This run uses the ASAP7 PDK with modified .lib files. The gates' delay, capacitance and power values were changed, so the results differ from those of the original ASAP7. The other PDK files (.lef, .gds, wire RC) are unchanged.

<file path="src/rtl/tdm_demux.sv">
// Time-division demultiplexer: collects N_CH serialized lane words into a shadow
// buffer and publishes the complete frame to DOUT in a single step.
module tdm_demux #(
    parameter int N_CH = 4,
    parameter int W    = 8,
    localparam int SW  = $clog2(N_CH)
) (
    input  logic                CLK,
    input  logic                RST,
    input  logic [W-1:0]        DIN,
    input  logic                DIN_VLD,
    input  logic                DIN_SOF,
    output logic [N_CH*W-1:0]   DOUT,
    output logic                DOUT_VLD,
    output logic [SW-1:0]       SLOT,
    output logic                BUSY,
    output logic                ERR
);

    localparam logic [0:0] S_IDLE = 1'b0;
    localparam logic [0:0] S_FILL = 1'b1;

    localparam logic [SW-1:0] SLOT_ZERO = SW'(0);
    localparam logic [SW-1:0] SLOT_ONE  = SW'(1);
    localparam logic [SW-1:0] SLOT_LAST = SW'(N_CH - 1);

    logic [0:0]             state_q, state_d;
    logic [SW-1:0]          slot_q, slot_d;
    logic [N_CH-1:0][W-1:0] shadow_q, shadow_d;
    logic [N_CH*W-1:0]      dout_q, dout_d;
    logic                   dout_vld_q, dout_vld_d;
    logic                   err_q, err_d;

    // Next-state logic: frame assembly, completion transfer and protocol errors
    always_comb begin
        state_d    = state_q;
        slot_d     = slot_q;
        shadow_d   = shadow_q;
        dout_d     = dout_q;
        dout_vld_d = 1'b0;
        err_d      = 1'b0;
        case (state_q)
            S_IDLE: begin
                if (DIN_VLD && DIN_SOF) begin
                    shadow_d[0] = DIN;
                    slot_d      = SLOT_ONE;
                    state_d     = S_FILL;
                end else if (DIN_VLD) begin
                    err_d = 1'b1;
                end else begin
                    state_d = S_IDLE;
                end
            end
            S_FILL: begin
                if (DIN_VLD && DIN_SOF) begin
                    // Premature SOF restarts the frame; DOUT keeps the last good frame
                    err_d       = 1'b1;
                    shadow_d[0] = DIN;
                    slot_d      = SLOT_ONE;
                end else if (DIN_VLD && (slot_q == SLOT_LAST)) begin
                    dout_d     = {DIN, shadow_q[N_CH-2:0]};
                    dout_vld_d = 1'b1;
                    slot_d     = SLOT_ZERO;
                    state_d    = S_IDLE;
                end else if (DIN_VLD) begin
                    shadow_d[slot_q] = DIN;
                    slot_d           = slot_q + SLOT_ONE;
                end else begin
                    state_d = S_FILL;
                end
            end
            default: begin
                state_d = S_IDLE;
                slot_d  = SLOT_ZERO;
            end
        endcase
    end

    // State registers with synchronous reset
    always_ff @(posedge CLK) begin
        if (RST) begin
            state_q    <= S_IDLE;
            slot_q     <= SLOT_ZERO;
            shadow_q   <= '{default: {W{1'b0}}};
            dout_q     <= {(N_CH*W){1'b0}};
            dout_vld_q <= 1'b0;
            err_q      <= 1'b0;
        end else begin
            state_q    <= state_d;
            slot_q     <= slot_d;
            shadow_q   <= shadow_d;
            dout_q     <= dout_d;
            dout_vld_q <= dout_vld_d;
            err_q      <= err_d;
        end
    end

    assign DOUT     = dout_q;
    assign DOUT_VLD = dout_vld_q;
    assign SLOT     = slot_q;
    assign BUSY     = (state_q == S_FILL);
    assign ERR      = err_q;

endmodule

</file>
<file path="config.mk">
export PLATFORM = asap7
export DESIGN_NAME = tdm_demux
export DESIGN_NICKNAME = d
export VERILOG_FILES = /design/src/rtl/tdm_demux.sv
export SDC_FILE = /design/constraint.sdc
export NUM_CORES = 1
export LEC_CHECK = 0
export ABC_AREA = 1
export BC_NLDM_LIB_FILES = /design/modified/asap7sc7p5t_AO_RVT_FF_nldm_211120.lib /design/modified/asap7sc7p5t_INVBUF_RVT_FF_nldm_220122.lib /design/modified/asap7sc7p5t_OA_RVT_FF_nldm_211120.lib /design/modified/asap7sc7p5t_SIMPLE_RVT_FF_nldm_211120.lib /design/modified/asap7sc7p5t_SEQ_RVT_FF_nldm_220123.lib
export CORE_AREA = 1 1 7.3 13.7
export CORNER = BC
export CTS_CLUSTER_SIZE = 25
export DETAILED_ROUTE_END_ITERATION = 7
export DIE_AREA = 0 0 8.3 14.7
export DONT_BUFFER_PORTS = 1
export PLACE_DENSITY = 0.8
export RECOVER_POWER = 50
export SETUP_SLACK_MARGIN = 50.0
export SLEW_MARGIN = 15
export SYNTH_ARGS = -nofsm -noshare
export SYNTH_HDL_FRONTEND = slang
export SYNTH_SLANG_ARGS = --single-unit
</file>
<file path="constraint.sdc">
# times in ps, capacitances in fF
create_clock -name CLK -period 331 [get_ports CLK]
set_input_delay 16.55 -clock CLK [delete_from_list [all_inputs] [get_ports CLK]]
set_output_delay 16.55 -clock CLK [all_outputs]
set_load 0.5 [all_outputs]
</file>
<file path="asap7_excerpts/config.mk">
# Some lines of asap7/config.mk
# The design's config.mk overrides what is set with ?=.
export DONT_USE_CELLS          = *x1p*_ASAP7* *xp*_ASAP7*
export DONT_USE_CELLS          += SDF* ICG*
export IO_PLACER_H             ?= M4
export IO_PLACER_V             ?= M5
export PLACE_DENSITY ?= 0.60
export MIN_ROUTING_LAYER       ?= M2
export MIN_CLK_ROUTING_LAYER   ?= M4
export MAX_ROUTING_LAYER       ?= M7
</file>
<file path="asap7_excerpts/tech.lef">
# Some lines of asap7/lef/asap7_tech_1x_201209.lef
LAYER M2
  TYPE ROUTING ;
  DIRECTION HORIZONTAL ;
  WIDTH 0.018 ;
  PITCH 0.045 0.036 ;
END M2
LAYER M3
  TYPE ROUTING ;
  DIRECTION VERTICAL ;
  PITCH 0.036 ;
  WIDTH 0.018 ;
END M3
LAYER M4
  TYPE ROUTING ;
  DIRECTION HORIZONTAL ;
  PITCH 0.048 ;
  WIDTH 0.024 ;
END M4
LAYER M5
  TYPE ROUTING ;
  DIRECTION VERTICAL ;
  PITCH 0.048 ;
  WIDTH 0.024 ;
END M5
LAYER M6
  TYPE ROUTING ;
  DIRECTION HORIZONTAL ;
  PITCH 0.064 ;
  WIDTH 0.032 ;
END M6
LAYER M7
  TYPE ROUTING ;
  DIRECTION VERTICAL ;
  PITCH 0.064 ;
  WIDTH 0.032 ;
  TYPE ROUTING ;
  DIRECTION VERTICAL ;
END M7
# Some lines of asap7/lef/asap7sc7p5t_28_R_1x_220121a.lef
SITE asap7sc7p5t
  CLASS CORE ;
  SIZE 0.054 BY 0.270 ;
END asap7sc7p5t
</file>
<file path="asap7_excerpts/setRC.tcl">
# Some lines of asap7/setRC.tcl
# kohm/um and fF/um, for estimates until the routed wires are extracted.
set_layer_rc -layer M2 -resistance 4.62311E-02 -capacitance 1.84542E-01
set_layer_rc -layer M3 -resistance 3.63251E-02 -capacitance 1.53955E-01
set_layer_rc -layer M4 -resistance 2.03083E-02 -capacitance 1.89434E-01
set_layer_rc -layer M5 -resistance 1.93005E-02 -capacitance 1.71593E-01
set_layer_rc -layer M6 -resistance 1.18619E-02 -capacitance 1.76146E-01
set_layer_rc -layer M7 -resistance 1.25311E-02 -capacitance 1.47030E-01
set_wire_rc -signal -resistance 3.23151E-02 -capacitance 1.73323E-01
set_wire_rc -clock -resistance 5.13971E-02 -capacitance 1.44549E-01
</file>
<file path="asap7_excerpts/modified/cells.lib">
/* Modified .lib (not the original ASAP7 values) */
/* An excerpt, not the whole library; the values are the modified ones that the flow read. It holds,
   for a selection of cell families, the type with the most total area after synthesis (run 1). Some
   cells of the worst setup path after layout (run 1) are included. Some of that path's arcs have
   their delay table, with only the index points near the path's slews and loads. Further tables are
   examples, with their first few index points only. All files have the units and conditions of the
   first. Other cells, attributes and tables are omitted. */
/* /design/modified/asap7sc7p5t_AO_RVT_FF_nldm_211120.lib (modified) */
library (asap7sc7p5t_AO_RVT_FF_nldm_211120) {
  delay_model : table_lookup;
  capacitive_load_unit (1,ff);
  leakage_power_unit : "1pW";
  time_unit : "1ps";
  voltage_unit : "1V";
  input_threshold_pct_fall : 50;
  input_threshold_pct_rise : 50;
  nom_voltage : 0.77;
  output_threshold_pct_fall : 50;
  output_threshold_pct_rise : 50;
  slew_lower_threshold_pct_fall : 10;
  slew_lower_threshold_pct_rise : 10;
  slew_upper_threshold_pct_fall : 90;
  slew_upper_threshold_pct_rise : 90;
  lu_table_template (delay_template_7x7_x1) {
    variable_1 : input_net_transition;
    variable_2 : total_output_net_capacitance;
  }
  power_lut_template (power_template_7x7_x1) {
    variable_1 : input_transition_time;
    variable_2 : total_output_net_capacitance;
  }
  cell (AO21x1_ASAP7_75t_R) {
    area : 0.08748;
    pin (Y) {
      direction : output;
      function : "(A1 * A2) + (B)";
      timing () {
        related_pin : "A2";
        timing_sense : positive_unate;
        timing_type : combinational;
        cell_fall (delay_template_7x7_x1) {
          index_1 ("20, 40, 80");
          index_2 ("0.72, 1.44");
          values ( \
            "19.4149, 21.8487", \
            "23.499, 26.0026", \
            "29.4227, 32.0426" \
          );
        }
      }
    }
    pin (A1) {
      direction : input;
      capacitance : 0.632408;
      rise_capacitance : 0.632408;
      fall_capacitance : 0.623829;
    }
    pin (A2) {
      direction : input;
      capacitance : 0.646856;
      rise_capacitance : 0.646856;
      fall_capacitance : 0.646681;
    }
    pin (B) {
      direction : input;
      capacitance : 0.647152;
      rise_capacitance : 0.639354;
      fall_capacitance : 0.647152;
    }
  }
  cell (AOI21x1_ASAP7_75t_R) {
    area : 0.11664;
    leakage_power () {
      value : 141.387;
    }
    pin (Y) {
      direction : output;
      function : "(!A1 * !B) + (!A2 * !B)";
      timing () {
        related_pin : "A2";
        timing_sense : negative_unate;
        timing_type : combinational;
        cell_rise (delay_template_7x7_x1) {
          index_1 ("5, 10, 20, 40");
          index_2 ("0.36, 0.72, 1.44");
          values ( \
            "7.34713, 8.4093, 10.4761", \
            "8.61976, 9.74076, 11.8357", \
            "10.4284, 11.7488, 14.1693", \
            "13.0463, 14.6375, 17.5697" \
          );
        }
      }
      internal_power () {
        related_pin : "B";
        when : "(!A1 * !A2)";
        rise_power (power_template_7x7_x1) {
          index_1 ("5, 10");
          index_2 ("0.36, 0.72");
          values ( \
            "0.58464, 0.593248", \
            "0.574801, 0.579577" \
          );
        }
      }
    }
    pin (A1) {
      direction : input;
      capacitance : 1.26459;
      rise_capacitance : 1.24775;
      fall_capacitance : 1.26459;
    }
    pin (A2) {
      direction : input;
      capacitance : 1.11157;
      rise_capacitance : 1.11062;
      fall_capacitance : 1.11157;
    }
    pin (B) {
      direction : input;
      capacitance : 1.26645;
      rise_capacitance : 1.26645;
      fall_capacitance : 1.26391;
    }
  }
}
/* /design/modified/asap7sc7p5t_INVBUF_RVT_FF_nldm_220122.lib (modified) */
library (asap7sc7p5t_INVBUF_RVT_FF_nldm_211120) {
  lu_table_template (delay_template_7x7_x1) {
    variable_1 : input_net_transition;
    variable_2 : total_output_net_capacitance;
  }
  cell (BUFx12f_ASAP7_75t_R) {
    area : 0.26244;
    leakage_power () {
      value : 1195.06;
    }
    pin (Y) {
      direction : output;
      function : "A";
    }
    pin (A) {
      direction : input;
      capacitance : 3.35626;
      rise_capacitance : 3.35626;
      fall_capacitance : 3.35001;
    }
  }
  cell (BUFx2_ASAP7_75t_R) {
    area : 0.0729;
    pin (Y) {
      direction : output;
      function : "A";
      timing () {
        related_pin : "A";
        timing_sense : positive_unate;
        timing_type : combinational;
        cell_rise (delay_template_7x7_x1) {
          index_1 ("20, 40");
          index_2 ("1.44, 2.88, 5.76");
          values ( \
            "23.6086, 26.7723, 32.4209", \
            "28.7284, 31.9939, 37.6612" \
          );
        }
      }
    }
    pin (A) {
      direction : input;
      capacitance : 0.744384;
      rise_capacitance : 0.744384;
      fall_capacitance : 0.743951;
    }
  }
  cell (BUFx6f_ASAP7_75t_R) {
    area : 0.1458;
    pin (Y) {
      direction : output;
      function : "A";
      timing () {
        related_pin : "A";
        timing_sense : positive_unate;
        timing_type : combinational;
        cell_fall (delay_template_7x7_x1) {
          index_1 ("40, 80, 160");
          index_2 ("23.04, 46.08");
          values ( \
            "41.9244, 54.7595", \
            "51.2126, 64.0949", \
            "64.1056, 77.0789" \
          );
        }
      }
    }
    pin (A) {
      direction : input;
      capacitance : 1.71978;
      rise_capacitance : 1.71978;
      fall_capacitance : 1.71521;
    }
  }
  cell (INVx1_ASAP7_75t_R) {
    area : 0.04374;
    leakage_power () {
      value : 65.2324;
    }
    pin (Y) {
      direction : output;
      function : "!A";
      timing () {
        related_pin : "A";
        timing_sense : negative_unate;
        timing_type : combinational;
        cell_rise (delay_template_7x7_x1) {
          index_1 ("5, 10");
          index_2 ("0.72, 1.44, 2.88");
          values ( \
            "5.92027, 8.17137, 12.5794", \
            "7.60503, 10.0883, 14.4764" \
          );
        }
      }
    }
    pin (A) {
      direction : input;
      capacitance : 0.916179;
      rise_capacitance : 0.916129;
      fall_capacitance : 0.916179;
    }
  }
}
/* /design/modified/asap7sc7p5t_OA_RVT_FF_nldm_211120.lib (modified) */
library (asap7sc7p5t_OA_RVT_FF_nldm_211120) {
  lu_table_template (delay_template_7x7_x1) {
    variable_1 : input_net_transition;
    variable_2 : total_output_net_capacitance;
  }
  cell (OAI21x1_ASAP7_75t_R) {
    area : 0.11664;
    leakage_power () {
      value : 130.952;
    }
    pin (Y) {
      direction : output;
      function : "(!A1 * !A2) + (!B)";
      timing () {
        related_pin : "A1";
        timing_sense : negative_unate;
        timing_type : combinational;
        cell_rise (delay_template_7x7_x1) {
          index_1 ("5, 10");
          index_2 ("0.72, 1.44");
          values ( \
            "8.0053, 10.017", \
            "9.586, 11.5662" \
          );
        }
      }
    }
    pin (A1) {
      direction : input;
      capacitance : 1.43748;
      rise_capacitance : 1.43748;
      fall_capacitance : 1.42091;
    }
    pin (A2) {
      direction : input;
      capacitance : 1.25155;
      rise_capacitance : 1.25003;
      fall_capacitance : 1.25155;
    }
    pin (B) {
      direction : input;
      capacitance : 1.59951;
      rise_capacitance : 1.59879;
      fall_capacitance : 1.59951;
    }
  }
}
/* /design/modified/asap7sc7p5t_SIMPLE_RVT_FF_nldm_211120.lib (modified) */
library (asap7sc7p5t_SIMPLE_RVT_FF_nldm_250407) {
  lu_table_template (delay_template_7x7) {
    variable_1 : input_net_transition;
    variable_2 : total_output_net_capacitance;
  }
  power_lut_template (power_template_7x7) {
    variable_1 : input_transition_time;
    variable_2 : total_output_net_capacitance;
  }
  cell (AND3x1_ASAP7_75t_R) {
    area : 0.08748;
    cell_leakage_power : 157.982;
    leakage_power () {
      value : 157.982;
    }
    pin (Y) {
      direction : output;
      function : "(A * B * C)";
      timing () {
        related_pin : "A";
        timing_sense : positive_unate;
        timing_type : combinational;
        cell_rise (delay_template_7x7) {
          index_1 ("5, 10, 20");
          index_2 ("0.72, 1.44, 2.88");
          values ( \
            "29.0223, 33.7391, 41.7934", \
            "31.336, 36.0266, 44.0684", \
            "35.9223, 40.6376, 48.7047" \
          );
        }
      }
    }
    pin (A) {
      direction : input;
      capacitance : 0.620656;
      rise_capacitance : 0.619801;
      fall_capacitance : 0.620656;
    }
    pin (B) {
      direction : input;
      capacitance : 0.581825;
      rise_capacitance : 0.581825;
      fall_capacitance : 0.571212;
    }
    pin (C) {
      direction : input;
      capacitance : 0.613146;
      rise_capacitance : 0.613146;
      fall_capacitance : 0.601804;
    }
  }
  cell (NAND3x1_ASAP7_75t_R) {
    area : 0.16038;
    cell_leakage_power : 169.203;
    leakage_power () {
      value : 169.203;
    }
    pin (Y) {
      direction : output;
      function : "(!A) + (!B) + (!C)";
      timing () {
        related_pin : "A";
        timing_sense : negative_unate;
        timing_type : combinational;
        cell_rise (delay_template_7x7) {
          index_1 ("5, 10");
          index_2 ("0.72, 1.44, 2.88");
          values ( \
            "8.12776, 10.5869, 15.2377", \
            "9.95105, 12.3511, 17.0056" \
          );
        }
      }
      internal_power () {
        related_pin : "C";
        rise_power (power_template_7x7) {
          index_1 ("5, 10, 20");
          index_2 ("0.72, 1.44");
          values ( \
            "1.36132, 1.36394", \
            "1.33969, 1.34213", \
            "1.32394, 1.32629" \
          );
        }
      }
    }
    pin (A) {
      direction : input;
      capacitance : 1.61958;
      rise_capacitance : 1.61455;
      fall_capacitance : 1.61958;
    }
    pin (B) {
      direction : input;
      capacitance : 1.57543;
      rise_capacitance : 1.57543;
      fall_capacitance : 1.52427;
    }
    pin (C) {
      direction : input;
      capacitance : 1.52009;
      rise_capacitance : 1.52009;
      fall_capacitance : 1.46343;
    }
  }
  cell (NOR2x1_ASAP7_75t_R) {
    area : 0.08748;
    cell_leakage_power : 63.3046;
    leakage_power () {
      value : 63.3046;
    }
    pin (Y) {
      direction : output;
      function : "(!A * !B)";
      timing () {
        related_pin : "A";
        timing_sense : negative_unate;
        timing_type : combinational;
        cell_fall (delay_template_7x7) {
          index_1 ("40, 80, 160");
          index_2 ("23.04, 46.08");
          values ( \
            "78.802, 138.564", \
            "93.3351, 153.128", \
            "120.614, 182.345" \
          );
        }
      }
    }
    pin (A) {
      direction : input;
      capacitance : 1.18749;
      rise_capacitance : 1.1475;
      fall_capacitance : 1.18749;
    }
    pin (B) {
      direction : input;
      capacitance : 1.20357;
      rise_capacitance : 1.20357;
      fall_capacitance : 1.20143;
    }
  }
}
/* /design/modified/asap7sc7p5t_SEQ_RVT_FF_nldm_220123.lib (modified) */
library (asap7sc7p5t_SEQ_RVT_FF_nldm_220123) {
  lu_table_template (delay_template_7x7) {
    variable_1 : input_net_transition;
    variable_2 : total_output_net_capacitance;
  }
  power_lut_template (passive_power_template_7x1) {
    variable_1 : input_transition_time;
  }
  cell (DFFHQNx1_ASAP7_75t_R) {
    area : 0.2916;
    leakage_power () {
      value : 324.001;
    }
    pin (QN) {
      direction : output;
      function : "IQN";
      timing () {
        related_pin : "CLK";
        timing_sense : non_unate;
        timing_type : rising_edge;
        cell_rise (delay_template_7x7) {
          index_1 ("10, 20, 40");
          index_2 ("2.88, 5.76, 11.52");
          values ( \
            "45.8351, 55.3377, 71.9479", \
            "48.5375, 58.0204, 74.6156", \
            "52.3959, 61.8776, 78.4727" \
          );
        }
      }
    }
    pin (CLK) {
      direction : input;
      capacitance : 0.475029;
      rise_capacitance : 0.470879;
      fall_capacitance : 0.475029;
      internal_power () {
        when : "(!D * !QN)";
        fall_power (passive_power_template_7x1) {
          index_1 ("5, 10, 20");
          values ( \
            "0.970818, 0.962981, 0.956007" \
          );
        }
      }
    }
    pin (D) {
      direction : input;
      capacitance : 0.565429;
      rise_capacitance : 0.565429;
      fall_capacitance : 0.563523;
    }
    ff (IQN,IQNN) {
      clocked_on : "CLK";
      next_state : "!D";
    }
  }
}
</file>
The following results are with the modified .lib, not the original.
==> Use of the excerpt's cells after synthesis (run 1) <==
{ "synth_cell_usage": {"columns": ["cell", "n", "total_area_um2"], "rows": [
  ["DFFHQNx1", 61, 17.788],
  ["NAND3x1", 56, 8.981],
  ["AOI21x1", 60, 6.998],
  ["AO21x1", 51, 4.461],
  ["INVx1", 63, 2.756],
  ["OAI21x1", 10, 1.166],
  ["BUFx12f", 4, 1.050],
  ["BUFx2", 13, 0.948],
  ["NOR2x1", 6, 0.525],
  ["AND3x1", 2, 0.175],
  ["types not in the excerpt (8)", 21, 2.158],
  ["all cells", 347, 47.006]
]} }

==> Cell delays on the worst setup path of the routed design (run 1) <==
Extracted parasitics: loads include the wires, and delays are computed at the effective capacitance, not at the whole load.
{ "layout_path_start": {"path_kind": "reg2reg", "launch_clock_arrival_ps": 66.6} }
{ "layout_path_arcs": {"columns": ["cell", "arc", "edges", "input_wire_delay_ps", "input_slew_ps", "fanout", "load_fF", "cell_delay_ps", "out_arrival_ps"], "rows": [
  ["DFFHQNx1", "CLK to QN", "rise to rise", 0.0, 19.9, 5, 6.31, 59.4, 126.0],
  ["NOR2x1", "A to Y", "rise to fall", 0.3, 48.0, 20, 25.14, 82.7, 209.0],
  ["BUFx6f", "A to Y", "fall to fall", 2.9, 159.2, 26, 30.17, 64.8, 276.7],
  ["AO21x1", "A2 to Y", "fall to fall", 3.9, 50.0, 1, 1.26, 26.8, 307.4],
  ["AOI21x1", "A2 to Y", "fall to rise", 0.1, 12.9, 1, 0.86, 10.7, 318.3],
  ["BUFx2", "A to Y", "rise to rise", 0.1, 31.0, 1, 0.72, 24.8, 343.1]
]} }
{ "layout_path_end": {"t_arrival_ps": 343.2, "required_time_ps": 389.6, "path_slack_ps": 46.4} }

The following results are with the modified .lib, not the original.
==> flow_results.org, run 1 <==
** Status
- Run status :: finished clean

** Final layout
- Area of all sequential standard cells :: 17.79 um2
- 0 antenna diodes ended up in the layout.
- The finished layout holds 469 standard cells, fillers aside.
- Summing all multi-input logic gate instances after layout gives 23.15 um2.
- Share of final-layout standard cells stronger than drive strength 1 :: 15.38%
- The final layout contains 384 nets.
- Relative to the synthesized area, the layout overhead comes to 9.088%.
- Fin area :: 51.28 um2
- # fillers :: 400

** Synth
- For this run, the number of Yosys warnings is 1.
- Register bit total from synthesis :: 61
- Post-Synthesis Cell Area :: 47.01 um2
- Synthesis produced 347 cells.
- Unique masters post-synth :: 18
- Synthesized net count :: 359
- In this run the mean area of a mapped cell was 0.1355 um2.
- Share of synthesized area occupied by flip-flops and latches :: 37.84%

** Timing
- The number of slew-limit violations in the final report is 0.
- Subtracting the final worst setup slack from the clock period gives 284.6 ps.
- Across the routed clock network, the largest skew measured is 3.397 ps.
- Share of the cycle needed by the critical path after routing :: 85.97%
- For the pin with the worst max-slew slack, the measured transition is 182.9 ps.
- RSZ-0062 raised after global routing :: no
- Summed negative setup slack over all endpoints :: 0 ps
- Setup violations, final :: 0
- Peak clock frequency supported by timing :: 3.514 GHz
- Number of hold violations in the final report :: 0
- Headroom to the max-slew limit came out at 42.86%.

** Setup path
- Cell-by-cell listing of the critical path :: NOR2x1 > BUFx6f > AO21x1 > AOI21x1 > BUFx2
- The most critical setup path has its startpoint at SLOT[1]$_SDFFE_PP0P_.
- Max incr delay on CP :: 83 ps
- Worst setup EP type :: flip-flop
- Worst Path Max Fanout :: 26
- Worst path required time :: 390 ps
- The worst setup path is of the reg2reg kind.
- Launching point of the worst reg2reg path :: SLOT[1]$_SDFFE_PP0P_
- STA classifies the critical path startpoint as a flip-flop.
- Max stage delay cell, worst path :: NOR2x1_ASAP7_75t_R
- Data on the critical path arrives at its endpoint at 343 ps.

** Global route
- Global Route Usage Sum :: 8.451%
- For this run the aggregate overflow at the end of global routing stands at 0.
- Global-route wire length before repair :: 1291 um
- Number of global-route vias before repair :: 2867
- Entering global routing, the biggest net connects 60 pins.

** CTS
- Num CTS Buffers :: 9
- Clock tree root driver cell :: BUFx4_ASAP7_75t_R
- The number of setup buffers added after CTS is 0.
- For this design, the CTS-stage hold fixing added 36 buffers.
- The longest clock path from root to sink contains 2 buffers.
- CTS sink cnt :: 61
- TritonCTS built the clock tree.
- Worst-path clk slew :: 20 ps
- Worst-Skew Late Latency :: 67 ps
- Count of H-tree levels built during CTS :: 3

** Floorplan
- Effective utilization at floorplan :: 60.42%
- IO Count :: 49
- After floorplanning, the core was sized to cover 77.80 um2.
- The floorplan has 46 rows.
- Total Die Area :: 122.0 um2
- Measured along the x axis, the die boundary spans 8.300 um.
- The die is 14.70 um tall.

** Routing
- The detail route stage leaves a number of antenna-violating nets equal to 0.
- The first detailed-routing pass ran for 4 iterations.
- Summed over all layers, the routed wires come to 781 um.
- Average routed wire per standard cell :: 1.665 um
- Detailed routing inserted a total of 2915 vias.
- Count of unresolved DRC violations after routing :: 0
- For this block, the initial DRC count from the detailed router was 113.
- Dividing the detail-routed via count by the number of cells gives 6.215.

** Hold path
- Min-Delay Path Class :: in2reg
- In this run the most critical hold path is launched from DIN[7].

** Placement
- The HPWL after detailed placement is 516.9 um.
- At the end of routability-driven placement, the weighted congestion stood at 0.5315.
- Number of input and output port buffers inserted :: 0
- Placed Instances :: 417
- Summing all placed instances gives a cell area of 47.34 um2.

** Pwr
- The clock network is responsible for 34.7% of the overall power.
- Summed over all nets, the switching power comes to 0.1453 mW.
- Sequential cells account for 54.8% of the total power.
- Sw Share :: 21.10%
- Leakage power summed over all cells :: 54.62 nW
- Power spread over the standard cell area amounts to 13430 nW/um2.
- Internal power :: 0.5432 mW
- In this run, the combinational gates consume 10.5% of the power.
- Peak supply drop :: 2870 uV

** Job
- # Max-Cap Violations :: 0
-- power by group through the flow --
stage	Sequential [mW]	Combinational (mW)	Clock, mW
floorplan	0.392	0.0597	0
global placement	0.392	0.0443	0
detailed placement	0.393	0.0446	0
CTS	0.378	0.0721	0.239
global route	0.377	0.0749	0.249
finish	0.377	0.0726	0.239
-- placed cells by master (no fill, tap or decap) --
cell and count:
AND3x1_ASAP7_75t_R 2, AO21x1_ASAP7_75t_R 51, AOI21x1_ASAP7_75t_R 60, BUFx2_ASAP7_75t_R 38, BUFx3_ASAP7_75t_R 3, BUFx4_ASAP7_75t_R 9, BUFx6f_ASAP7_75t_R 3, BUFx8_ASAP7_75t_R 1
DFFHQNx1_ASAP7_75t_R 61, INVx1_ASAP7_75t_R 69, INVx3_ASAP7_75t_R 1, NAND2x1_ASAP7_75t_R 3, NAND3x1_ASAP7_75t_R 56, NOR2x1_ASAP7_75t_R 7, NOR3x2_ASAP7_75t_R 1, OA21x2_ASAP7_75t_R 2
OAI21x1_ASAP7_75t_R 10
-- cell families (layout without fill, tap and decap cells) --
| group | count (synthesis) | in the layout | synth area share (%) |
|---|---|---|---|
| AOI/OAI and AO/OA | 123 | 123 | 27.30 |
| buffers and inverters | 94 | 124 | 12.78 |
| DFF | 61 | 61 | 37.84 |
| and+or+nand+nor | 69 | 69 | 22.08 |
-- path summary, 6_finish.rpt --
check	endpoint	slack, ps	cells past startpoint
worst min-delay path	shadow_q[15]$_SDFFE_PP0P_	7	4
worst min register to register	DOUT[15]$_SDFFE_PP0P_	50	2
worst max-delay path	DOUT[18]$_SDFFE_PP0P_	46	5
worst max register to register	DOUT[18]$_SDFFE_PP0P_	46	5
-- registers in the layout, summed over array words and instances (netlist names) --
register  flops
shadow_q     24
DOUT_VLD      1
BUSY          1
SLOT          2
ERR           1
DOUT         32
-- per-stage QoR --
stage	setup WS [ps]	util (%)	hold WS (ps)	power (mW)
after detailed placement	90.19	60.85	16.36	0.4371
after floorplan	136.4	-	25.37	0.4520
final	46.44	65.91	7.478	0.6885
after global placement	93.67	60.85	16.11	0.4367
after CTS	74.12	66.04	4.687	0.6894
after global routing	39.03	65.91	5.669	0.7009
-- Yosys cell counts --
library cell	count	area share [%]
DFFHQNx1_ASAP7_75t_R	61	38
INVx3_ASAP7_75t_R	2	0.31
NOR2x2_ASAP7_75t_R	1	0.31
BUFx2_ASAP7_75t_R	13	2.0
AO21x1_ASAP7_75t_R	51	9.5
NOR3x2_ASAP7_75t_R	1	0.62
OA21x2_ASAP7_75t_R	2	0.43
INVx2_ASAP7_75t_R	1	0.12
NAND2x1_ASAP7_75t_R	3	0.56
BUFx4f_ASAP7_75t_R	3	0.74
AOI21x1_ASAP7_75t_R	60	15
NOR2x1_ASAP7_75t_R	6	1.1
AND3x1_ASAP7_75t_R	2	0.37
OAI21x1_ASAP7_75t_R	10	2.5
NAND3x1_ASAP7_75t_R	56	19
BUFx3_ASAP7_75t_R	8	1.5
BUFx12f_ASAP7_75t_R	4	2.2
INVx1_ASAP7_75t_R	63	5.9
-- layer usage --
metal / GRT usage, % / routed length [um] / vias to the layer above
M6: 0 / 0 / 0
M2: 15.87 / 263 / 1559
M1: - / - / 1181
M7: 0 / 0 / -
M3: 17.68 / 412 / 133
M4: 3.804 / 66 / 42
M5: 3.937 / 39 / 0
-- worst max-delay path: cells and delay by family, from the launching register on --
family | cells | cell delay, ps
DFF | 1 | 59
AOI/OAI and AO/OA | 2 | 38
buffers and inverters | 2 | 90
and+or+nand+nor | 1 | 83
-- cell type report --
type                       instances  area share [%]
clock buffer                      12           2.218
sequential                        61           34.69
inverter                          66           5.687
timing repair buffer              42           6.682
multi-input combinational        192           45.15
clock inverter                     4          0.3412
tap                               92           5.232
Note: power is estimated with default switching activity, not from simulation.
==> run 2, diff against run 1 <==
CORE_AREA = 1 1 8.8 16.7   (was 1 1 7.3 13.7)
DIE_AREA = 0 0 9.8 17.7   (was 0 0 8.3 14.7)
PLACE_DENSITY = 0.58   (was 0.8)
The following results are with the modified .lib, not the original.
==> run 2 against run 1 <==
  * Count of clock-buffer cells in the layout decreased by 1
  * Worst hold slack got worse by 1.5 ps
  * Utilization decreased by 22 points
  * Critical path type unchanged
  * Largest power group unchanged
  * Highest routed layer unchanged
==> flow_results.org, run 2 (synthesized netlist as in run 1, its figures left out) <==
** Status
- The run finished with clean final reports.

** Final layout
- Area of all sequential standard cells :: 17.79 um2 (unchanged)
- Most frequent cells in the layout :: INVx1_ASAP7_75t_R (66), DFFHQNx1_ASAP7_75t_R (61), AOI21x1_ASAP7_75t_R (60)
- The fill cell total of the finished layout is 626 (+56%).
- The utilization of the core after routing is 43.80% (-22 points).
- The number of nets in the final layout was 384 (unchanged).
- Area added between synthesis and finish :: 10.73%
- Leaving out fill and tap cells, the most frequent cell in the layout is INVx1_ASAP7_75t_R.
- Multi-input gate area in the final layout :: 23.15 um2 (unchanged)
- The number of flip-flops in the largest register is 32 (unchanged).
- The fraction of final layout cells sized beyond drive strength 1 came to 16.18% (+0.80 points).
- Ant diodes :: 0 (unchanged)

** CTS
- The clock-pin slew reported for the worst setup and hold paths after clock tree synthesis came to 21 ps (about the same).
- The total CTS buffers was 9 (unchanged).
- The number of sinks on the clock net was 61 (unchanged).
- Clock Tree Buf Depth :: 2 (unchanged)
- TritonCTS built the clock tree.
- Clock tree synthesis selected as its root buffer the cell BUFx4_ASAP7_75t_R.
- The worst-skew pair later-pin latency was 67 ps (about the same).
- The H-tree level count came to 3 (unchanged).

** Setup path
- The required time of the critical path came to 396 ps (+6 ps).
- Launching point of the worst reg2reg path :: SLOT[1]$_SDFFE_PP0P_
- The number of cell instances on the worst register-to-register path was 5 (unchanged).
- Worst setup EP type :: flip-flop
- The critical path is of the reg2reg type.
- Worst setup path endpoint :: DOUT[27]$_SDFFE_PP0P_
- Setup crit start kind :: flip-flop
- The largest fanout of any net on the critical path is 18 (-31%).
- End of the worst register-to-register path :: DOUT[27]$_SDFFE_PP0P_
- Origin of the worst setup path :: SLOT[1]$_SDFFE_PP0P_
- The setup slack of the worst register-to-register path was 59 ps (+13 ps).
- Arrival time of data at the critical path endpoint :: 337 ps (-6 ps)

** Floorplan
- The number of placement rows is 57 (+24%).
- The floorplan die area was 173.5 um2 (+42%).
- Effective utilization at floorplan :: 39.55% (-21 points)
- The I/O pin count came to 49 (unchanged).
- Die H :: 17.70 um (+20%)
- Die width :: 9.800 um (+18%)
- Placeable core area :: 118.8 um2 (+53%)

** Timing
- The number of hold violations in the final report is 0 (unchanged).
- Setup violations, final :: 0 (unchanged)
- The final critical-path required period is 272.0 ps (-12.59 ps).
- Final Max Slew Viols :: 0 (unchanged)
- Setup repair after global routing left no endpoint under its margin.
- Fin Clk Skew :: 3.592 ps (+0.1948 ps)
- Summed negative setup slack over all endpoints :: 0 ps (unchanged)
- Worst-margin pin slew :: 160.9 ps (-21.92 ps)
- Normalized max-slew margin :: 49.71% (+6.9 points)
- The fraction of the cycle the final worst path needs is 82.17% (-3.8 points).
- The maximum clock frequency was 3.677 GHz (+4.6%).

** Pwr
- Peak supply drop :: 2626 uV (-8.5%)
- Leakage power summed over all cells :: 54.94 nW (+0.59%)
- Power per standard cell area :: 13670 nW/um2 (+1.8%)

** Routing
- Average routed wire per standard cell :: 1.749 um (+5.1%)
- The vias per cell came to 5.894 (-5.2%).
- The post-detailed-route DRC marker count was 0 (unchanged).
- 1st-pass router iterations :: 3 (-1)
- The number of DRC markers after the initial detailed-route iteration came to 79 (-30%).
- The post-detailed-routing wire length is 859 um (+10%).
- Antenna viol nets, final :: 0 (unchanged)
- Detailed-route via count :: 2894 (-0.72%)

** Global route
- Number of global-route vias before repair :: 2912 (+1.6%)
- The pin count of the biggest net entering global routing is 60 (unchanged).
- Global-route wire length before repair :: 1403 um (+8.7%)
- The total routing usage reported by global routing is 6.338% (-2.1 points).
- The global route total overflow is 0 (unchanged).

** Placement
- Number of input and output port buffers inserted :: 0 (unchanged)
- The weighted congestion reported at the end of routability-driven placement came to 0.5200 (-2.2%).
- The half-perimeter wire length after detailed placement was 592.1 um (+15%).

** Job
- The total of max-cap violations came to 0 (unchanged).

** Hold path
- Worst hold path cell count :: 4 (unchanged)
- Min-Delay Path Class :: in2reg
==> run 2: final cells by class <==
cell class,instances,share of cell area [%]
multi-input combinational,192,44.48
inverter,66,5.602
tap,114,6.387
clock buffer,11,2.213
sequential,61,34.17
timing repair buffer,42,6.555
clock inverter,5,0.5882
==> run 2: timing repair <==
item                                   CTS  global route
hold buffers                            37             0
endpoints found under the hold margin   61             0
setup buffers                            0             0
==> run 2: worst min path at each step <==
| stage | from | endpoint | slack, ps |
|---|---|---|---|
| after floorplan | DIN[3] | DOUT[27]$_SDFFE_PP0P_ | 25 |
| after global placement | RST | shadow_q[4]$_SDFFE_PP0P_ | 18 |
| after detailed placement | RST | DOUT[31]$_SDFFE_PP0P_ | 18 |
| after CTS | DIN_SOF | BUSY$_SDFF_PP0_ | 1 |
| after global routing | DIN_SOF | BUSY$_SDFF_PP0_ | 2 |
| final | DIN_SOF | BUSY$_SDFF_PP0_ | 6 |
==> run 2: metrics by stage <==
stage	setup WS (ps)	power, mW	hold WS [ps]	cell area, um2	instances
after floorplan	136.4	0.4520	25.37	47.01	347
after global placement	104.4	0.4369	18.26	47.90	438
after detailed placement	104.2	0.4373	18.26	47.90	438
after CTS	78.64	0.7147	0.9534	52.15	491
after global routing	52.11	0.7256	1.701	52.05	491
final	59.03	0.7116	5.974	52.05	491
==> run 2: critical path, stage by stage, from the launching register on <==
cell                  delay [ps]
DFFHQNx1_ASAP7_75t_R          59
NOR2x1_ASAP7_75t_R            72
BUFx3_ASAP7_75t_R             67
NAND3x1_ASAP7_75t_R           30
BUFx2_ASAP7_75t_R             26
AOI21x1_ASAP7_75t_R            8
==> run 2: power breakdown <==
group | switching, mW | total, mW | internal (mW)
Sequential | 0.00334 | 0.377 | 0.373
Clock | 0.108 | 0.262 | 0.154
Combinational | 0.0469 | 0.0727 | 0.0257
Total | 0.158 | 0.712 | 0.553
==> run 2: layer usage <==
metal	up-vias	global-route usage, %	wire (um)
M7	-	0	0
M6	0	0	0
M5	0	3.011	40
M4	41	1.717	35
M3	92	13.67	470
M2	1580	12.33	312
M1	1181	-	-
==> run 3, diff against run 2 <==
PLACE_DENSITY = 0.6   (was 0.58)
clock period = 230 ps   (was 331 ps; I/O delays follow)
The following results are with the modified .lib, not the original.
==> run 3 against run 2 <==
  * The run now ends with hold timing unresolved
  * Worst setup slack lost 33 ps
  * Sequential share of layout area shrank 1.2 points
  * Clock skew grew 0.69 ps
  * Via count shrank 0.62%
  * Largest cell class unchanged
==> flow_results.org, run 3 (synthesized netlist as in run 1, its figures left out) <==
** Placement
- Number of input and output port buffers inserted :: 0 (unchanged)
- The weighted congestion reported at the end of routability-driven placement came to 0.5445 (+4.7%).
- Detail Placement HPWL :: 589.1 um (-0.51%)

** Timing
- Number of hold violations in the final report :: 58 (+58)
- Normalized max-slew margin :: 66.74% (+17 points)
- Share of the cycle needed by the critical path after routing :: 88.59% (+6.4 points)
- The pin slew with the least headroom to its limit is 106.4 ps (-54.51 ps).
- Setup violations, final :: 0 (unchanged)
- Final worst hold slack :: -62.38 ps (-68.35 ps)
- Fin Clk Skew :: 4.282 ps (+0.6907 ps)
- RSZ-0062 raised after global routing :: yes
- Peak clock frequency supported by timing :: 4.908 GHz (+33%)
- The number of slew-limit violations in the final report is 0 (unchanged).
- Summed negative setup slack over all endpoints :: 0 ps (unchanged)
- Final critical-path required period :: 203.8 ps (-68.21 ps)

** Floorplan
- The floorplan die area came to 173.5 um2 (unchanged).
- The I/O pin count is 49 (unchanged).
- Die H :: 17.70 um (unchanged)
- Effective utilization at floorplan :: 39.55% (unchanged)
- Die width :: 9.800 um (unchanged)
- Number of rows created at floorplan :: 57 (unchanged)
- Placeable core area :: 118.8 um2 (unchanged)

** Routing
- The mean routed wirelength per cell is 1.818 um (+3.9%).
- The vias per cell was 5.954 (+1.0%).
- The remaining antenna violation count came to 0 (unchanged).
- The post-detailed-route DRC marker count came to 0 (unchanged).
- Final WL :: 878 um (+2.2%)
- 1st-pass router iterations :: 3 (unchanged)
- The via count came to 2876 (-0.62%).
- The number of DRC markers after the initial detailed-route iteration was 93 (+18%).

** Global route
- The global route total overflow was 0 (unchanged).
- Global-route wire length before repair :: 1370 um (-2.4%)
- The number of global-route vias before repair came to 2745 (-5.7%).
- The pin count of the biggest net entering global routing is 60 (unchanged).
- Global Route Usage Sum :: 6.225% (-0.11 points)

** Setup path
- Cell-by-cell listing of the critical path :: NOR2x2 > BUFx6f > AO21x1 > AOI21x1
- STA classifies the critical path startpoint as a flip-flop.
- Among all stages on the critical path, the largest delay is contributed by DFFHQNx1_ASAP7_75t_R.
- Type of the worst setup path :: reg2reg
- Top delay family on crit path :: flip-flops
- Max incr delay on CP :: 64 ps (-8 ps)
- The arrival time of data at the critical path endpoint was 262 ps (-75 ps).
- Buffering stage count on the worst path with inverters included :: 1 (-1)
- Worst Path Max Fanout :: 20 (+2)
- The required time of the critical path came to 288 ps (-108 ps).
- STA classifies the critical path endpoint as a flip-flop.

** Pwr
- The leakage power summed over all cells came to 60.85 nW (+11%).
- The total power density per cell area came to 22790 nW/um2 (+67%).
- The net switching power of the design was 0.2173 mW (+37%).
- Internal power :: 1.013 mW (+83%)
- Power share of the sequential group :: 44.5% (-8.4 points)
- Combinational share of power :: 7.7% (-2.5 points)
- Sw Share :: 17.66% (-4.6 points)
- Total design power :: 1.231 mW (+73%)
- The maximum resistive drop on vdd came to 5399 uV (+110%).
- The proportion of power drawn by the clock network came to 47.8% (+11 points).

** Status
- Failing checks :: hold timing
- Run status :: finished, violations left

** Final layout
- Share of final-layout standard cells stronger than drive strength 1 :: 15.18% (-1.0 points)
- From synthesis to final layout, the design area changed by 14.89%.
- The number of flip-flops in the largest register is 32 (unchanged).
- Ant diodes :: 0 (unchanged)
- The number of nets in the final layout is 377 (-1.8%).
- In the layout the commonest cells are INVx1_ASAP7_75t_R (67), DFFHQNx1_ASAP7_75t_R (60), AOI21x1_ASAP7_75t_R (60).
- Leaving out fill and tap cells, the most frequent cell in the layout is INVx1_ASAP7_75t_R.

** Job
- The total of max-cap violations was 0 (unchanged).

** CTS
- The number of sinks on the clock net came to 61 (unchanged).
- The total CTS buffers came to 9 (unchanged).
- Clock Tree Buf Depth :: 2 (unchanged)
- Count of H-tree levels built during CTS :: 3 (unchanged)
- The worst-skew pair later-pin latency is 73 ps (+6 ps).
- TritonCTS built the clock tree.
- Worst-path clk slew :: 13 ps (-8 ps)
- Clock tree root driver cell :: BUFx4_ASAP7_75t_R

** Hold path
- Min-Delay Path Class :: in2reg
-- run 3: layout make-up --
type / instances / area [um2]
clock inverters: 3 / 0.1312
repair buffers: 33 / 3.966
fillers: 630 / 64.84
well taps: 114 / 3.324
inverters: 66 / 2.945
clock buffers: 12 / 1.997
flip-flops and latches: 61 / 17.80
multi-input cells: 194 / 23.84
-- run 3: power by group through the flow --
stage                     registers [mW]  clock network, mW  logic, mW
after floorplan                    0.565                  0     0.0867
after global placement             0.565                  0     0.0666
after detailed placement           0.565                  0     0.0671
after CTS                          0.549              0.592     0.0873
after global routing               0.548              0.609     0.0975
final                              0.548              0.588     0.0945
-- run 3: final timing paths --
kind                                                start                   endpoint  slack [ps]  depth (start not counted)
worst max-delay path                 SLOT[0]$_SDFFE_PP0P_      DOUT[30]$_SDFFE_PP0P_          26                          4
worst min register to register  shadow_q[14]$_SDFFE_PP0P_  shadow_q[14]$_SDFFE_PP0P_          50                          2
worst min-delay path                                  RST   shadow_q[6]$_SDFFE_PP0P_         -62                          1
worst max register to register       SLOT[0]$_SDFFE_PP0P_      DOUT[30]$_SDFFE_PP0P_          26                          4
-- run 3: per-stage QoR --
step / instance area [um2] / hold slack, ps / utilization [%] / worst slack (ps) / cells
detailed placement: 48.46 / 14.21 / 40.78 / 25.25 / 442
global route: 54.00 / -66.17 / 45.44 / 23.20 / 483
finish: 54.00 / -62.38 / 45.44 / 26.24 / 483
CTS: 52.82 / -63.33 / 44.45 / 40.24 / 475
floorplan: 47.17 / 20.32 / - / 45.48 / 347
global placement: 48.46 / 13.94 / 40.78 / 26.57 / 442
-- run 3: what timing repair did --
action                                  4_1_cts  5_1_grt
resized for setup                            10       15
endpoints found under the setup margin       59       58
cloned                                        1        6
setup buffers                                 7        1
hold buffers                                 10        1
endpoints found under the hold margin        61       58
pin swaps                                     3        4
-- run 3: routing by layer --
| layer | GRT usage, % | wire, um |
|---|---|---|
| M5 | 2.568 | 30 |
| M4 | 2.505 | 50 |
| M3 | 13.31 | 489 |
| M2 | 11.86 | 307 |
| M7 | 0 | 0 |
| M6 | 0 | 0 |
